<file path="src/rtl/mw_cook_controller_if.sv">
// Front-panel bundle for the microwave cook controller.
// Carries the button levels, door switch, keypad strobe/digit and power
// selection into the controller. It carries the BCD time digits and the
// magnetron, beep and status flags back out to the panel.
//   master : panel/board side (drives inputs, observes outputs)
//   slave  : controller side
interface mw_cook_controller_if;
    logic       startn;
    logic       stopn;
    logic       door_closed;
    logic       key_valid;
    logic [3:0] key_digit;
    logic [3:0] power_sel;
    logic [3:0] min_tens;
    logic [3:0] min_ones;
    logic [3:0] sec_tens;
    logic [3:0] sec_ones;
    logic       mag_on;
    logic       beep;
    logic       running;
    logic       paused;

    modport master (
        output startn, stopn, door_closed, key_valid, key_digit, power_sel,
        input  min_tens, min_ones, sec_tens, sec_ones,
        input  mag_on, beep, running, paused
    );

    modport slave (
        input  startn, stopn, door_closed, key_valid, key_digit, power_sel,
        output min_tens, min_ones, sec_tens, sec_ones,
        output mag_on, beep, running, paused
    );
endinterface

</file>
<file path="src/rtl/mw_cook_controller.sv">
// Microwave cook controller: keypad BCD time entry, 1 s tick divider,
// mm:ss BCD countdown, power-level duty cycler and cook/pause/done sequencing.
// Ports:
//   clk    system clock, rising edge
//   rstn   asynchronous active-low reset
//   panel  front-panel bundle (slave side): buttons, door, keypad, power
//          select in; BCD digits, mag_on, beep, running, paused out
//
// state  | meaning
// -------+-----------------------------------------------------------
// IDLE   | no time entered, digits 0000
// ENTRY  | keypad digits being shifted in
// COOK   | counting down, magnetron duty-cycled by power level
// PAUSE  | cook suspended (door or stop), divider and duty counter held
// DONE   | time expired, beeping for BEEP_SECS ticks
module mw_cook_controller #(
    parameter int TICK_DIV   = 100,
    parameter int PWR_PERIOD = 10,
    parameter int BEEP_SECS  = 3
) (
    input  logic                 clk,
    input  logic                 rstn,
    mw_cook_controller_if.slave  panel
);
    localparam int TW = $clog2(TICK_DIV);
    localparam int PW = $clog2(PWR_PERIOD + 1);
    localparam int BW = $clog2(BEEP_SECS + 1);

    typedef enum logic [2:0] {
        S_IDLE,
        S_ENTRY,
        S_COOK,
        S_PAUSE,
        S_DONE
    } state_t;

    state_t        state_q, state_d;
    logic [3:0]    mt_q, mo_q, st_q, so_q;
    logic [3:0]    mt_d, mo_d, st_d, so_d;
    logic [3:0]    dec_mt, dec_mo, dec_st, dec_so;
    logic [TW-1:0] tick_q, tick_d;
    logic [PW-1:0] pwr_q, pwr_d;
    logic [PW-1:0] lvl_q, lvl_d;
    logic [BW-1:0] bcnt_q, bcnt_d;

    logic start_q1, start_q2, stop_q1, stop_q2, door_q;
    logic start_press, stop_press, door_fall;
    logic tick, time_nz, dec_zero;

    // Buttons are synchronised once, then edge-detected on the registered
    // copy, so a press acts one cycle after it is first sampled.
    assign start_press = start_q2 & ~start_q1;
    assign stop_press  = stop_q2 & ~stop_q1;
    assign door_fall   = door_q & ~panel.door_closed;

    assign tick     = (tick_q == TW'(TICK_DIV - 1));
    assign time_nz  = ({mt_q, mo_q, st_q, so_q} != 16'h0000);
    assign dec_zero = ({dec_mt, dec_mo, dec_st, dec_so} == 16'h0000);

    // One-second BCD decrement; seconds borrow to 5 from minutes, so entered
    // values above 59 s simply count down through the tens digit.
    always_comb begin
        dec_mt = mt_q;
        dec_mo = mo_q;
        dec_st = st_q;
        dec_so = so_q;
        if (so_q != 4'd0) begin
            dec_so = so_q - 4'd1;
        end else begin
            dec_so = 4'd9;
            if (st_q != 4'd0) begin
                dec_st = st_q - 4'd1;
            end else begin
                dec_st = 4'd5;
                if (mo_q != 4'd0) begin
                    dec_mo = mo_q - 4'd1;
                end else begin
                    dec_mo = 4'd9;
                    dec_mt = mt_q - 4'd1;
                end
            end
        end
    end

    always_comb begin
        state_d = state_q;
        mt_d    = mt_q;
        mo_d    = mo_q;
        st_d    = st_q;
        so_d    = so_q;
        tick_d  = tick_q;
        pwr_d   = pwr_q;
        lvl_d   = lvl_q;
        bcnt_d  = bcnt_q;

        case (state_q)
            S_IDLE, S_ENTRY: begin
                if (stop_press) begin
                    state_d = S_IDLE;
                    mt_d = 4'd0;
                    mo_d = 4'd0;
                    st_d = 4'd0;
                    so_d = 4'd0;
                end else if (start_press && time_nz && panel.door_closed) begin
                    state_d = S_COOK;
                    tick_d  = '0;
                    pwr_d   = '0;
                    if (panel.power_sel == 4'd0 || 32'(panel.power_sel) > PWR_PERIOD) begin
                        lvl_d = PW'(PWR_PERIOD);
                    end else begin
                        lvl_d = PW'(panel.power_sel);
                    end
                end else if (panel.key_valid && panel.key_digit <= 4'd9) begin
                    state_d = S_ENTRY;
                    mt_d = mo_q;
                    mo_d = st_q;
                    st_d = so_q;
                    so_d = panel.key_digit;
                end
            end

            S_COOK: begin
                if (stop_press || !panel.door_closed) begin
                    state_d = S_PAUSE;
                end else if (tick) begin
                    tick_d = '0;
                    pwr_d  = (pwr_q == PW'(PWR_PERIOD - 1)) ? '0 : pwr_q + PW'(1);
                    mt_d = dec_mt;
                    mo_d = dec_mo;
                    st_d = dec_st;
                    so_d = dec_so;
                    if (dec_zero) begin
                        state_d = S_DONE;
                        bcnt_d  = '0;
                    end
                end else begin
                    tick_d = tick_q + TW'(1);
                end
            end

            S_PAUSE: begin
                if (stop_press) begin
                    state_d = S_IDLE;
                    mt_d = 4'd0;
                    mo_d = 4'd0;
                    st_d = 4'd0;
                    so_d = 4'd0;
                end else if (start_press && panel.door_closed) begin
                    state_d = S_COOK;
                end
            end

            S_DONE: begin
                if (stop_press || door_fall) begin
                    state_d = S_IDLE;
                end else if (tick) begin
                    tick_d = '0;
                    if (bcnt_q == BW'(BEEP_SECS - 1)) begin
                        state_d = S_IDLE;
                    end else begin
                        bcnt_d = bcnt_q + BW'(1);
                    end
                end else begin
                    tick_d = tick_q + TW'(1);
                end
            end

            default: state_d = S_IDLE;
        endcase
    end

    always_ff @(posedge clk or negedge rstn) begin
        if (!rstn) begin
            state_q  <= S_IDLE;
            mt_q     <= 4'd0;
            mo_q     <= 4'd0;
            st_q     <= 4'd0;
            so_q     <= 4'd0;
            tick_q   <= '0;
            pwr_q    <= '0;
            lvl_q    <= '0;
            bcnt_q   <= '0;
            start_q1 <= 1'b1;
            start_q2 <= 1'b1;
            stop_q1  <= 1'b1;
            stop_q2  <= 1'b1;
            door_q   <= 1'b0;
        end else begin
            state_q  <= state_d;
            mt_q     <= mt_d;
            mo_q     <= mo_d;
            st_q     <= st_d;
            so_q     <= so_d;
            tick_q   <= tick_d;
            pwr_q    <= pwr_d;
            lvl_q    <= lvl_d;
            bcnt_q   <= bcnt_d;
            start_q1 <= panel.startn;
            start_q2 <= start_q1;
            stop_q1  <= panel.stopn;
            stop_q2  <= stop_q1;
            door_q   <= panel.door_closed;
        end
    end

    assign panel.min_tens = mt_q;
    assign panel.min_ones = mo_q;
    assign panel.sec_tens = st_q;
    assign panel.sec_ones = so_q;
    assign panel.running  = (state_q == S_COOK);
    assign panel.paused   = (state_q == S_PAUSE);
    assign panel.beep     = (state_q == S_DONE);
    // Combinational so the magnetron drops the instant the door opens.
    assign panel.mag_on   = (state_q == S_COOK) & panel.door_closed & (pwr_q < lvl_q);
endmodule
</file>
<file path="src/flat_wrapper.sv">
// flat-port wrapper written by rule: the top's interface ports become plain ports
module mw_cook_controller_flat 
#(
    parameter int TICK_DIV   = 100,
    parameter int PWR_PERIOD = 10,
    parameter int BEEP_SECS  = 3
)
  (clk, rstn, panel_startn, panel_stopn, panel_door_closed, panel_key_valid, panel_key_digit, panel_power_sel, panel_min_tens, panel_min_ones, panel_sec_tens, panel_sec_ones, panel_mag_on, panel_beep, panel_running, panel_paused);
  mw_cook_controller_if panel_i ();
  input  logic clk;
  input  logic rstn;
  input wire logic [$bits(panel_i.startn)-1:0] panel_startn;
  input wire logic [$bits(panel_i.stopn)-1:0] panel_stopn;
  input wire logic [$bits(panel_i.door_closed)-1:0] panel_door_closed;
  input wire logic [$bits(panel_i.key_valid)-1:0] panel_key_valid;
  input wire logic [$bits(panel_i.key_digit)-1:0] panel_key_digit;
  input wire logic [$bits(panel_i.power_sel)-1:0] panel_power_sel;
  output wire logic [$bits(panel_i.min_tens)-1:0] panel_min_tens;
  output wire logic [$bits(panel_i.min_ones)-1:0] panel_min_ones;
  output wire logic [$bits(panel_i.sec_tens)-1:0] panel_sec_tens;
  output wire logic [$bits(panel_i.sec_ones)-1:0] panel_sec_ones;
  output wire logic [$bits(panel_i.mag_on)-1:0] panel_mag_on;
  output wire logic [$bits(panel_i.beep)-1:0] panel_beep;
  output wire logic [$bits(panel_i.running)-1:0] panel_running;
  output wire logic [$bits(panel_i.paused)-1:0] panel_paused;
  assign panel_i.startn = panel_startn;
  assign panel_i.stopn = panel_stopn;
  assign panel_i.door_closed = panel_door_closed;
  assign panel_i.key_valid = panel_key_valid;
  assign panel_i.key_digit = panel_key_digit;
  assign panel_i.power_sel = panel_power_sel;
  assign panel_min_tens = panel_i.min_tens;
  assign panel_min_ones = panel_i.min_ones;
  assign panel_sec_tens = panel_i.sec_tens;
  assign panel_sec_ones = panel_i.sec_ones;
  assign panel_mag_on = panel_i.mag_on;
  assign panel_beep = panel_i.beep;
  assign panel_running = panel_i.running;
  assign panel_paused = panel_i.paused;
  mw_cook_controller #(.TICK_DIV(TICK_DIV), .PWR_PERIOD(PWR_PERIOD), .BEEP_SECS(BEEP_SECS)) u_core (.clk(clk), .rstn(rstn), .panel(panel_i));
endmodule
</file>
<file path="config.mk">
export PLATFORM = asap7
export DESIGN_NAME = mw_cook_controller_flat
export DESIGN_NICKNAME = d
export VERILOG_FILES = /design/src/rtl/mw_cook_controller_if.sv /design/src/rtl/mw_cook_controller.sv /design/src/flat_wrapper.sv
export SDC_FILE = /design/constraint.sdc
export NUM_CORES = 1
export LEC_CHECK = 0
export CORE_MARGIN = 1
export CORE_UTILIZATION = 40
export CORNER = WC
export CTS_CLUSTER_SIZE = 20
export DETAILED_ROUTE_END_ITERATION = 10
export DONT_BUFFER_PORTS = 1
export GPL_ROUTABILITY_DRIVEN = 0
export PLACE_DENSITY = 0.64
export REMOVE_ABC_BUFFERS = 1
export SLEW_MARGIN = 20
export SYNTH_ARGS = -nofsm -noshare
export SYNTH_HDL_FRONTEND = slang
export SYNTH_SLANG_ARGS = --single-unit
</file>
<file path="constraint.sdc">
# times in ps, capacitances in fF
create_clock -name clk -period 620 [get_ports clk]
set_input_delay 0 -clock clk [delete_from_list [all_inputs] [get_ports clk]]
set_output_delay 0 -clock clk [all_outputs]
set_load 1 [all_outputs]
</file>
==> Word-level counts from Yosys, hierarchy flattened <==
Cells that the tools add are included.
{ "totals": {"register_bits": 41, "in_bits": 14, "out_inout_bits": 20, "wordCells": 149} }
{ "classes": {"add_sub_neg": 7, "order_cmp": 3, "eq_ne": 24, "muxes": 66, "bitwise_logic": 9, "reduce_logical": 26} }
{ "op_table": {"columns": ["cell", "count"], "rows": [
  ["$mux 4", 36],
  ["$pmux 4 s3", 4],
  ["$mux 7", 5],
  ["$mux 3", 11],
  ["$pmux 7 s3", 1],
  ["$ne 3x1->1 const B", 6],
  ["$logic_not 16->1", 1],
  ["$reduce_bool 16->1", 1],
  ["$sub 4x1->4 const B", 4],
  ["$mux 2", 6],
  ["$pmux 3 s4", 1],
  ["$reduce_and 6->1", 2],
  ["$reduce_bool 4->1", 3],
  ["$ne 2x1->1 const B", 5],
  ["$reduce_and 5->1", 2],
  ["$ne 2x2->1 const B", 4],
  ["$pmux 4 s2", 1],
  ["$add 7x1->7 const B", 1],
  ["$eq 7x7->1 const B", 1],
  ["$reduce_and 7->1", 1],
  ["$eq 3x2->1 const B", 2],
  ["$reduce_bool 3->1", 2],
  ["$and 1x1->1", 5],
  ["$add 4x1->4 const B", 1],
  ["20 further kinds", 29]
]} }

==> Longest topological paths before layout <==
Gate-level depths: netlist of run 1.
{ "logic_depth": {"ltp_word": 9, "mapped_depth": 9, "ltp_nobuf": 7} }

==> Worst setup path after synthesis of run 1 <==
OpenSTA, ideal clock, no wires.
{ "synth_path": {"path_kind": "register to register", "from": "reg u_core.so_q[3], in the netlist u_core.panel.sec_ones[3]", "to": "reg u_core.state_q[2]", "setup_time_ps": 33.3, "t_arrival_ps": 473.4, "t_required_ps": 586.7, "path_slack_ps": 113.4, "path_stages_with_launch": 8, "path_buffers": 1, "synth_period_minus_slack_ps": 506.6, "cell_sequence": "DFFASRHQNx1 -> AND5x1 -> AND5x1 -> XNOR2x2 -> OR4x2 -> NAND2x1 -> OA211x2 -> BUFx2"} }
{ "synth_via": {"elab_chain_len": 6, "word_cells_on_any_way": 16, "classes_between": "1 x add/sub; 2 x eq/ne; 7 x mux; 6 x reduce/logical"} }
{ "synth_rtl": {"columns": ["element", "line", "rtl"], "rows": [
  ["start: declaration", "mw_cook_controller.sv:38", "logic [3:0] mt_q, mo_q, st_q, so_q;"],
  ["start signal: assignment", "mw_cook_controller.sv:178", "so_q <= 4'd0;"],
  ["start signal: assignment", "mw_cook_controller.sv:193", "so_q <= so_d;"],
  ["parallel branches: the longest is 6 deep, another holds $sub 4x1->4", null, null],
  ["end signal: assignment", "mw_cook_controller.sv:189", "state_q <= state_d;"],
  ["end: declaration", "mw_cook_controller.sv:37", "state_t state_q, state_d;"]
]} }
Several ways; the timed one is not identified.
A chain may end at the register's enable or synchronous reset.

==> Final worst setup path of run 1 <==
{ "layout_path": {"from": "reg u_core.st_q[0], in the netlist u_core.panel.sec_tens[0]", "to": "reg u_core.so_q[2], in the netlist u_core.panel.sec_ones[2]"} }
{ "layout_via": {"elab_chain_len": 5} }
{ "layout_rtl": {"columns": ["element", "line", "rtl"], "rows": [
  ["start: declaration", "mw_cook_controller.sv:38", null],
  ["start signal: assignment", "mw_cook_controller.sv:192", "st_q <= st_d;"],
  ["$reduce_bool 16->1", "mw_cook_controller.sv:57", "assign time_nz = ({mt_q, mo_q, st_q, so_q} != 16'h0000);"],
  ["$logic_and 1x1->1 (2 in series)", "mw_cook_controller.sv:104", "end else if (start_press && time_nz && panel.door_closed) begin"],
  ["$ne 3x2->1 (no source line)", null, null],
  ["$reduce_and 6->1 (no source line)", null, null]
]} }
Every way passes these cells.

==> results of run 1 <==
-- registers in the layout, indices dropped and copies added (netlist names), 2 cells and up --
signal and count:
u_core.bcnt_q 2, u_core.lvl_q 4, u_core.panel.min_ones 4, u_core.panel.min_tens 4
u_core.panel.sec_ones 4, u_core.panel.sec_tens 4, u_core.pwr_q 4, u_core.state_q 3
u_core.tick_q 7
-- cell usage in the layout, fill, tap and decap left out, types with 11 or more instances in the layout --
cell	count
BUFx2	62
INVx1	42
DFFASRHQNx1	41
TIEHIx1	41
AO21x1	27
OA21x2	17
NAND2x1	15
OR3x1	14
AO32x1	14
AND2x2	13
AND4x1	11
OA211x2	11
-- path summary, 6_finish.rpt --
path	cells after the start	endpoint
max in group asynchronous	5	u_core.stop_q1
min in group clk	5	u_core.lvl_q[3]
worst min-delay path	5	u_core.lvl_q[3]
worst min register to register	1	u_core.start_q2
worst max register to register	8	u_core.panel.sec_ones[2]
worst max-delay path	8	u_core.panel.sec_ones[2]
-- per-stage QoR --
step | worst slack, ps | setup TNS, ps | total power, µW | utilization (%) | hold slack (ps)
5_1_grt | 29.2 | 0 | 327 | 47.1 | 3.48
3_3_place_gp | 87.0 | 0 | 260 | 43.1 | -35.1
2_1_floorplan | -145 | -1721 | 231 | - | -42.8
3_5_place_dp | 80.0 | 0 | 261 | 43.1 | -34.6
6_report | 40.9 | 0 | 314 | 47.1 | 6.53
4_1_cts | 45.1 | 0 | 313 | 47.1 | 6.50
-- metal layers --
metal  share of wire (%)  vias to the layer above  global-route usage [%]
M4                   9.2                       27                    1.93
M6                     0                        0                       0
M3                    49                      199                    15.3
M5                   2.7                        0                    1.45
M1                     -                     1286                       -
M2                    39                     1896                    18.5
M7                     0                        -                       0
-- logic make-up (layout without fill, tap and decap cells) --
| logic type | after synthesis | count (layout) | share of synthesized area, % |
|---|---|---|---|
| xor gates and xnor gates | 5 | 5 | 1.87 |
| adders and majority gates | 3 | 3 | 0.917 |
| buffers and inverters | 71 | 115 | 10.5 |
| and+or+nand+nor | 98 | 98 | 23.0 |
| AOI/OAI and AO/OA | 104 | 104 | 27.4 |
| other | 1 | 41 | 0.102 |
| DFF | 41 | 41 | 36.2 |
-- worst reg2reg max path, stage by stage (launching register included) --
cell	delay [ps]
DFFASRHQNx1	137
AND4x1	74
AND4x2	81
NOR3x2	46
OR3x1	96
AO221x1	64
BUFx2	30
OA21x2	25
BUFx2	29
-- final cells by class --
| class | instances | share of cell area (%) |
|---|---|---|
| Inverter | 48 | 4.39 |
| Timing Repair Buffer | 59 | 8.92 |
| Clock inverter | 1 | 0.175 |
| Sequential cell | 41 | 31.2 |
| Tie cell | 41 | 3.60 |
| Tap cell | 76 | 4.45 |
| Multi-Input combinational cell | 210 | 45.7 |
| Clock buffer | 7 | 1.55 |
-- report_power, final --
group	switching [µW]	total, µW	leakage [µW]	internal, µW
Combinational	95.3	182	0.379	85.8
Sequential	19.5	93.7	0.0884	74.1
Clock	21.2	39.0	0.0146	17.8
==> flow_metrics.tcl, run 1 <==
set metrics [dict create \
    outcome "complete, no violations" \
    slew-limit-headroom_pct 53.6 \
    core_um2 106 \
    crit_top_cell "BUFx2" \
    synthFlopType "DFFASRHQNx1" \
    place_area_um2 45.6 \
    maxSlewViolCount 0 \
    yosys.area.top_type "DFFASRHQNx1" \
    rrSetupSlack_ps 41 \
    synthTopCellsByArea "DFFASRHQNx1, AO21x1, INVx1, OA21x2, AO32x1" \
    pin_count 34 \
    areaGrowthSynthToFinish_pct 16.2 \
    die_h_um 12.4 \
    dr_wl_m3_um 458 \
    syn_area_per_cell_um2 0.133 \
    clk_latency_ps 83 \
    cts-hold-fix-buffers 45 \
    dieArea_um2 153 \
    mappedNetlistArea_um2 42.9 \
    start_util_pct 40.5 \
    wire_per_inst_um 1.94 \
    postCtsSetupBuffers 0 \
    gr-usage-all-layers_pct 7.64 \
    m2Wirelength_um 367 \
    synth_top_area_share_pct 36.2 \
    hold_viol 0 \
    drc 0 \
    finalClockSkew_ps 9.18 \
    ys_ff_latch 41 \
    ys_types 43 \
    critPathSlowestCell "DFFASRHQNx1" \
    rsz0062_at_grt "false" \
    multi_input_area_um2 22.8 \
    crit_type "reg -> reg" \
    hold_path.class "in -> async" \
    path_delay_family "simple AND/OR/NAND/NOR gates" \
    cts_buffers 5 \
    drv_cap 0 \
    worst_ep_arrival_time_ps 664 \
    fin_crit_sh_pct 93.4 \
    rows 38 \
    grt_overflow 0 \
    cts.clk_slew.worst_paths_ps 63 \
    drtPass1Iterations 3 \
    ant_nets 0 \
    insertedDiodeCount 0 \
    placedCellCount 430 \
    yosysMostFrequentCell "INVx1" \
    die_x_um 12.4 \
    startpoint "u_core.panel.sec_tens[0]" \
    setup_viol 0 \
    reg2reg_from "u_core.panel.sec_tens[0]" \
    cts_buffer_depth 2 \
    wl_m4_um 86 \
    syn_inst 323 \
    initialDrtViolationCount 107 \
    clock.fmax_ghz 1.73 \
    p_leak_uw 0.482 \
    dp_hpwl_um 682 \
    grt_max_degree 42 \
    viasPerCell 7.06 \
    synth_warnings 1 \
    fin_crit_ps 579 \
    register_area_um2 15.5 \
    num-nets-final 420 \
    drive_above_1_share_pct 34.2 \
    path_max_fanout 9 \
    grt_pass1_vias 3064 \
    crit_chain "AND4x1 -> AND4x2 -> NOR3x2 -> OR3x1 -> AO221x1 -> BUFx2 -> OA21x2 -> BUFx2" \
    cts_max_level 2 \
    synthTopCellsByCount "INVx1, DFFASRHQNx1, AO21x1, OA21x2, NAND2x1" \
    p_per_area_nw_per_um2 6300 \
    max_slew.worst_pin.slew_ps 148 \
    ir_drop_v 0.00282 \
    clock_sinks 41 \
    cp.required_ps 705 \
    fillers 536 \
    portBuffers 0 \
    cts_tree "built" \
    vias 3408 \
    design_area_um2 49.8 \
    wl_um 939 \
    yosysSeqAreaShare_pct 36.2 \
    critPathLaunchType "flip-flop" \
    synth-async-reset-ratio_pct 100 \
    cts_root_buf "BUFx2" \
    stdcell_count 483 \
    grt_pass1_wl_um 1520 \
    critical-path-max-stage-delay_ps 137 \
    path_buf_inv 2 \
    cp-end-kind "flip-flop" \
]
No activity file was read; power rests on OpenSTA's default activity.
==> inputs of run 2 (changes only) <==
--- a/config.mk
+++ b/config.mk
@@ -16,2 +16,3 @@
 export REMOVE_ABC_BUFFERS = 1
+export SKIP_LAST_GASP = 1
 export SLEW_MARGIN = 20
==> constraint.sdc (replaced) <==
# times in ps, capacitances in fF
create_clock -name clk -period 620 [get_ports clk]
set_input_delay 62 -clock clk [delete_from_list [all_inputs] [get_ports clk]]
set_output_delay 62 -clock clk [all_outputs]
set_load 1 [all_outputs]
==> run 2 against run 1 <==
The run now ends with hold timing unresolved. Power down 3.8%. Maximum frequency up 4.4%. Sequential power about the same. Wire length down 2.3%. Critical endpoint is now u_core.panel.min_tens[0]. Largest power group unchanged. Highest routed layer unchanged.
==> flow_metrics.tcl, run 2 (synthesized netlist as in run 1, its figures left out) <==
set metrics [dict create \
    outcome "complete, but fails checks" \
    violations "hold timing" \
    top_register "u_core.tick_q" \
    grt_max_degree 42 \
    ant_nets 0 \
    clock_sinks 41 \
    m2Wirelength_um 355 \
    wl_m4_um 88 \
    critPathLaunchType "flip-flop" \
    path_max_fanout 10 \
    cts_buffer_depth 2 \
    vias 3248 \
    fin_crit_ps 554 \
    worst_ep_arrival_time_ps 610 \
    max_slew.worst_pin.slew_ps 149 \
    drtPass1Iterations 4 \
    insertedDiodeCount 0 \
    utilization_pct 45.1 \
    dieArea_um2 153 \
    areaGrowthSynthToFinish_pct 11.2 \
    cp-end-kind "flip-flop" \
    setup_viol 0 \
    rsz0062_at_grt "false" \
    clock.fmax_ghz 1.80 \
    finalClockSkew_ps 9.21 \
    hold_viol 1 \
    reg2reg_from "u_core.panel.sec_tens[0]" \
    p_per_area_nw_per_um2 6330 \
    rrSetupSlack_ps 66 \
    crit_end "u_core.panel.min_tens[0]" \
    ir_drop_v 0.00271 \
    r2r_cells 6 \
    grt_pass1_vias 2930 \
    cts_max_level 2 \
    cp.required_ps 676 \
    gr-usage-all-layers_pct 7.46 \
    dr_wl_m3_um 445 \
    hold_path.class "in -> async" \
    viasPerCell 7.14 \
    fin_crit_sh_pct 89.4 \
    crit_type "reg -> reg" \
    cts_root_buf "BUFx2" \
    die_x_um 12.4 \
    slew-limit-headroom_pct 53.5 \
    initialDrtViolationCount 107 \
    layout_commonest_cell "INVx1" \
    clk_latency_ps 83 \
    pin_count 34 \
    p_leak_uw 0.452 \
    hold_slack_ps -0.00304 \
    maxSlewViolCount 0 \
    rows 38 \
    drc 0 \
    finalSetupTns_ps 0 \
    num-nets-final 392 \
    start_util_pct 40.5 \
    fin_ws_ps 65.5 \
    place_ws_ps 80.0 \
    r2r-end "u_core.panel.min_tens[0]" \
    dp_hpwl_um 682 \
    drv_cap 0 \
    cts.clk_slew.worst_paths_ps 62 \
    cts-hold-fix-buffers 14 \
    cts_tree "built" \
    wire_per_inst_um 2.02 \
    postCtsSetupBuffers 0 \
    wl_um 917 \
    layout_common_cells "INVx1, DFFASRHQNx1, TIEHIx1" \
    cts_buffers 5 \
    largest_reg_flops 7 \
    core_um2 106 \
    startpoint "u_core.panel.sec_tens[0]" \
    grt_pass1_wl_um 1480 \
    die_h_um 12.4 \
    drive_above_1_share_pct 29.3 \
    grt_overflow 0 \
    portBuffers 0 \
]
run 2: cell count changes in the layout (fill, tap and decap cells not counted):
cell    change
BUFx2      -27
BUFx6f      -1
run 2: critical path: stages (launching register included):
cell and delay, ps:
DFFASRHQNx1 137, AND4x1 73, AND4x2 81, NOR3x2 45, NOR3x1 67, BUFx2 77
AO22x1 45
run 2: where the power goes:
part	internal [µW]	switching, µW	leakage (µW)
combinational	77.2	92.1	0.349
sequential	74.1	19.5	0.0884
clock	17.8	20.9	0.0146
total	169	133	0.452
run 2: metrics by stage:
stage	power [µW]	cell area [µm²]	instances
2_1_floorplan	231	42.3	340
3_3_place_gp	260	45.6	430
3_5_place_dp	261	45.6	430
4_1_cts	302	47.5	452
5_1_grt	315	47.7	455
6_report	302	47.7	455
run 2: how the worst min path moves through the flow:
stage	startpoint	to	cells after the start	slack (ps)
3_5_place_dp	rstn	u_core.start_q2	0	27
4_1_cts	panel_key_digit[1]	u_core.panel.sec_ones[1]	3	1
2_1_floorplan	rstn	u_core.start_q1	0	19
5_1_grt	rstn	u_core.panel.sec_ones[3]	2	2
6_report	rstn	u_core.panel.sec_ones[3]	2	-0.003
3_3_place_gp	rstn	u_core.start_q2	0	27
run 2: cell type report:
type                       instances  area, µm²
fill                             530       58.1
multi-input combinational        210       22.8
sequential                        41       15.5
timing repair buffer              31       2.33
tap                               76       2.22
inverter                          48       2.19
tie                               41       1.79
clock buffer                       7      0.773
clock inverter                     1     0.0875
run 2: metal layers:
layer	global-route usage (%)	share of wire (%)
M6	0	0
M2	17.9	39
M7	0	0
M5	1.48	3.1
M4	2.09	9.6
M3	14.9	49
==> inputs of run 3 (changes only) <==
CELL_PAD_IN_SITES_DETAIL_PLACEMENT = 1   (was default)
CELL_PAD_IN_SITES_GLOBAL_PLACEMENT = 2   (was default)
PLACE_DENSITY = 0.85   (was 0.64)
==> run 3 against run 2 <==
The flow now finishes without violations. Setup slack better by 14 ps. Combinational power down 8%. Sequential share of layout area down 0.18 points. Wire length up 9.9%. Register-to-register slack better by 14 ps. Sequential cell count unchanged. Non-clock buffer count down 1.
==> flow_metrics.tcl, run 3 (synthesized netlist as in run 1, its figures left out) <==
set metrics [dict create \
    dp_hpwl_um 710 \
    clock_sinks 41 \
    stdcell_count 454 \
    placedCellCount 421 \
    critPathSlowestCell "DFFASRHQNx1" \
    critical-path-max-stage-delay_ps 149 \
    maxSlewViolCount 0 \
    p_per_area_nw_per_um2 6260 \
    cts.clk_slew.worst_paths_ps 60 \
    top_register "u_core.tick_q" \
    design_area_um2 48.0 \
    finalClockSkew_ps 8.56 \
    die_h_um 12.4 \
    grt_pass1_vias 3095 \
    die_x_um 12.4 \
    cts_root_buf "BUFx2" \
    drtPass1Iterations 3 \
    critPathLaunchType "flip-flop" \
    place_area_um2 44.9 \
    slew-limit-headroom_pct 52.8 \
    pin_count 34 \
    crit_type "reg -> reg" \
    rows 38 \
    cts_buffer_depth 2 \
    p_leak_uw 0.459 \
    grt_overflow 0 \
    fin_crit_ps 540 \
    hold_path.class "in -> reg" \
    fin_crit_sh_pct 87.2 \
    drv_cap 0 \
    insertedDiodeCount 0 \
    finalSetupTns_ps 0 \
    hold_slack_ps 8.48 \
    num-nets-final 391 \
    cts_buffers 5 \
    grt_pass1_wl_um 1600 \
    path_max_fanout 9 \
    cts_max_level 2 \
    layout_common_cells "INVx1, DFFASRHQNx1, TIEHIx1" \
    portBuffers 0 \
    areaGrowthSynthToFinish_pct 11.9 \
    layout_commonest_cell "INVx1" \
    cts_tree "built" \
    setup_viol 0 \
    start_util_pct 40.5 \
    cp.required_ps 703 \
    max_slew.worst_pin.slew_ps 151 \
    rsz0062_at_grt "false" \
    ir_drop_v 0.00243 \
    clock.fmax_ghz 1.85 \
    gr-usage-all-layers_pct 8.24 \
    wl_um 1010 \
    core_um2 106 \
    drc 0 \
    outcome "complete, no violations" \
    dieArea_um2 153 \
    viasPerCell 7.35 \
    hold_viol 0 \
    vias 3336 \
    grt_max_degree 36 \
    largest_reg_flops 7 \
    utilization_pct 45.4 \
    drive_above_1_share_pct 29.1 \
    ant_nets 0 \
    wire_per_inst_um 2.22 \
    worst_ep_arrival_time_ps 624 \
    postCtsSetupBuffers 0 \
    initialDrtViolationCount 93 \
    crit_chain "AND4x1 -> AND4x2 -> NOR3x2 -> OR3x1 -> OA21x2 -> AO21x2" \
    clk_latency_ps 86 \
    cp-end-kind "flip-flop" \
    fillers 748 \
]
==> run 3: cell count changes in the layout (fill, tap and decap cells not counted) <==
cell    delta
BUFx10     +1
BUFx2      -4
BUFx3      +1
BUFx8      +2
INVx4      -1
==> run 3: worst paths after layout <==
path	start	end	slack, ps	cells after the start
hold reg to reg	u_core.start_q1	u_core.start_q2	76	1
min in group asynchronous	rstn	u_core.stop_q2	22	4
hold / removal	panel_power_sel[0]	u_core.lvl_q[3]	8	3
setup / recovery	u_core.panel.sec_ones[2]	u_core.panel.min_ones[0]	80	6
max in group asynchronous	rstn	u_core.panel.min_tens[2]	409	7
setup reg to reg	u_core.panel.sec_ones[2]	u_core.panel.min_ones[0]	80	6
==> run 3: repair_timing <==
item / 4_1_cts / 5_1_grt
hold buffers: 21 / 2
setup endpoints to repair: 0 / 0
hold endpoints to repair: 50 / 2
==> run 3: report_power, final <==
| part | switching (µW) | leakage [µW] | internal [µW] | total (µW) |
|---|---|---|---|---|
| registers | 27.9 | 0.0884 | 74.2 | 102 |
| clock network | 20.9 | 0.0156 | 20.2 | 41.2 |
| logic | 82.8 | 0.355 | 74.2 | 157 |
==> run 3: stage by stage <==
| stage | power (µW) | setup slack [ps] |
|---|---|---|
| detailed placement | 256 | 92.9 |
| global route | 314 | 60.9 |
| floorplan | 231 | -145 |
| global placement | 254 | 102 |
| finish | 301 | 79.6 |
| CTS | 301 | 81.5 |
==> run 3: per-layer routing <==
metal	wire (µm)	vias up	track usage (%)
M1	-	1228	-
M2	398	1907	18.7
M3	503	169	16.8
M4	73	32	2.22
M5	33	0	2.41
M6	0	0	0
M7	0	-	0
==> run 3: critical path, delay by kind of cell, from the launching register on <==
family	cells	cell delay, ps
simple gates	4	294
compound gates	2	91
flops	1	149
==> run 3: cell type report <==
class	count	area [µm²]	share of cell area [%]
repair buffers	30	2.54	5.29
inverters	48	2.19	4.56
tie cells	41	1.79	3.74
well taps	76	2.22	4.62
flip-flops and latches	41	15.5	32.4
multi-input cells	210	22.8	47.5
clock buffers	8	0.919	1.91
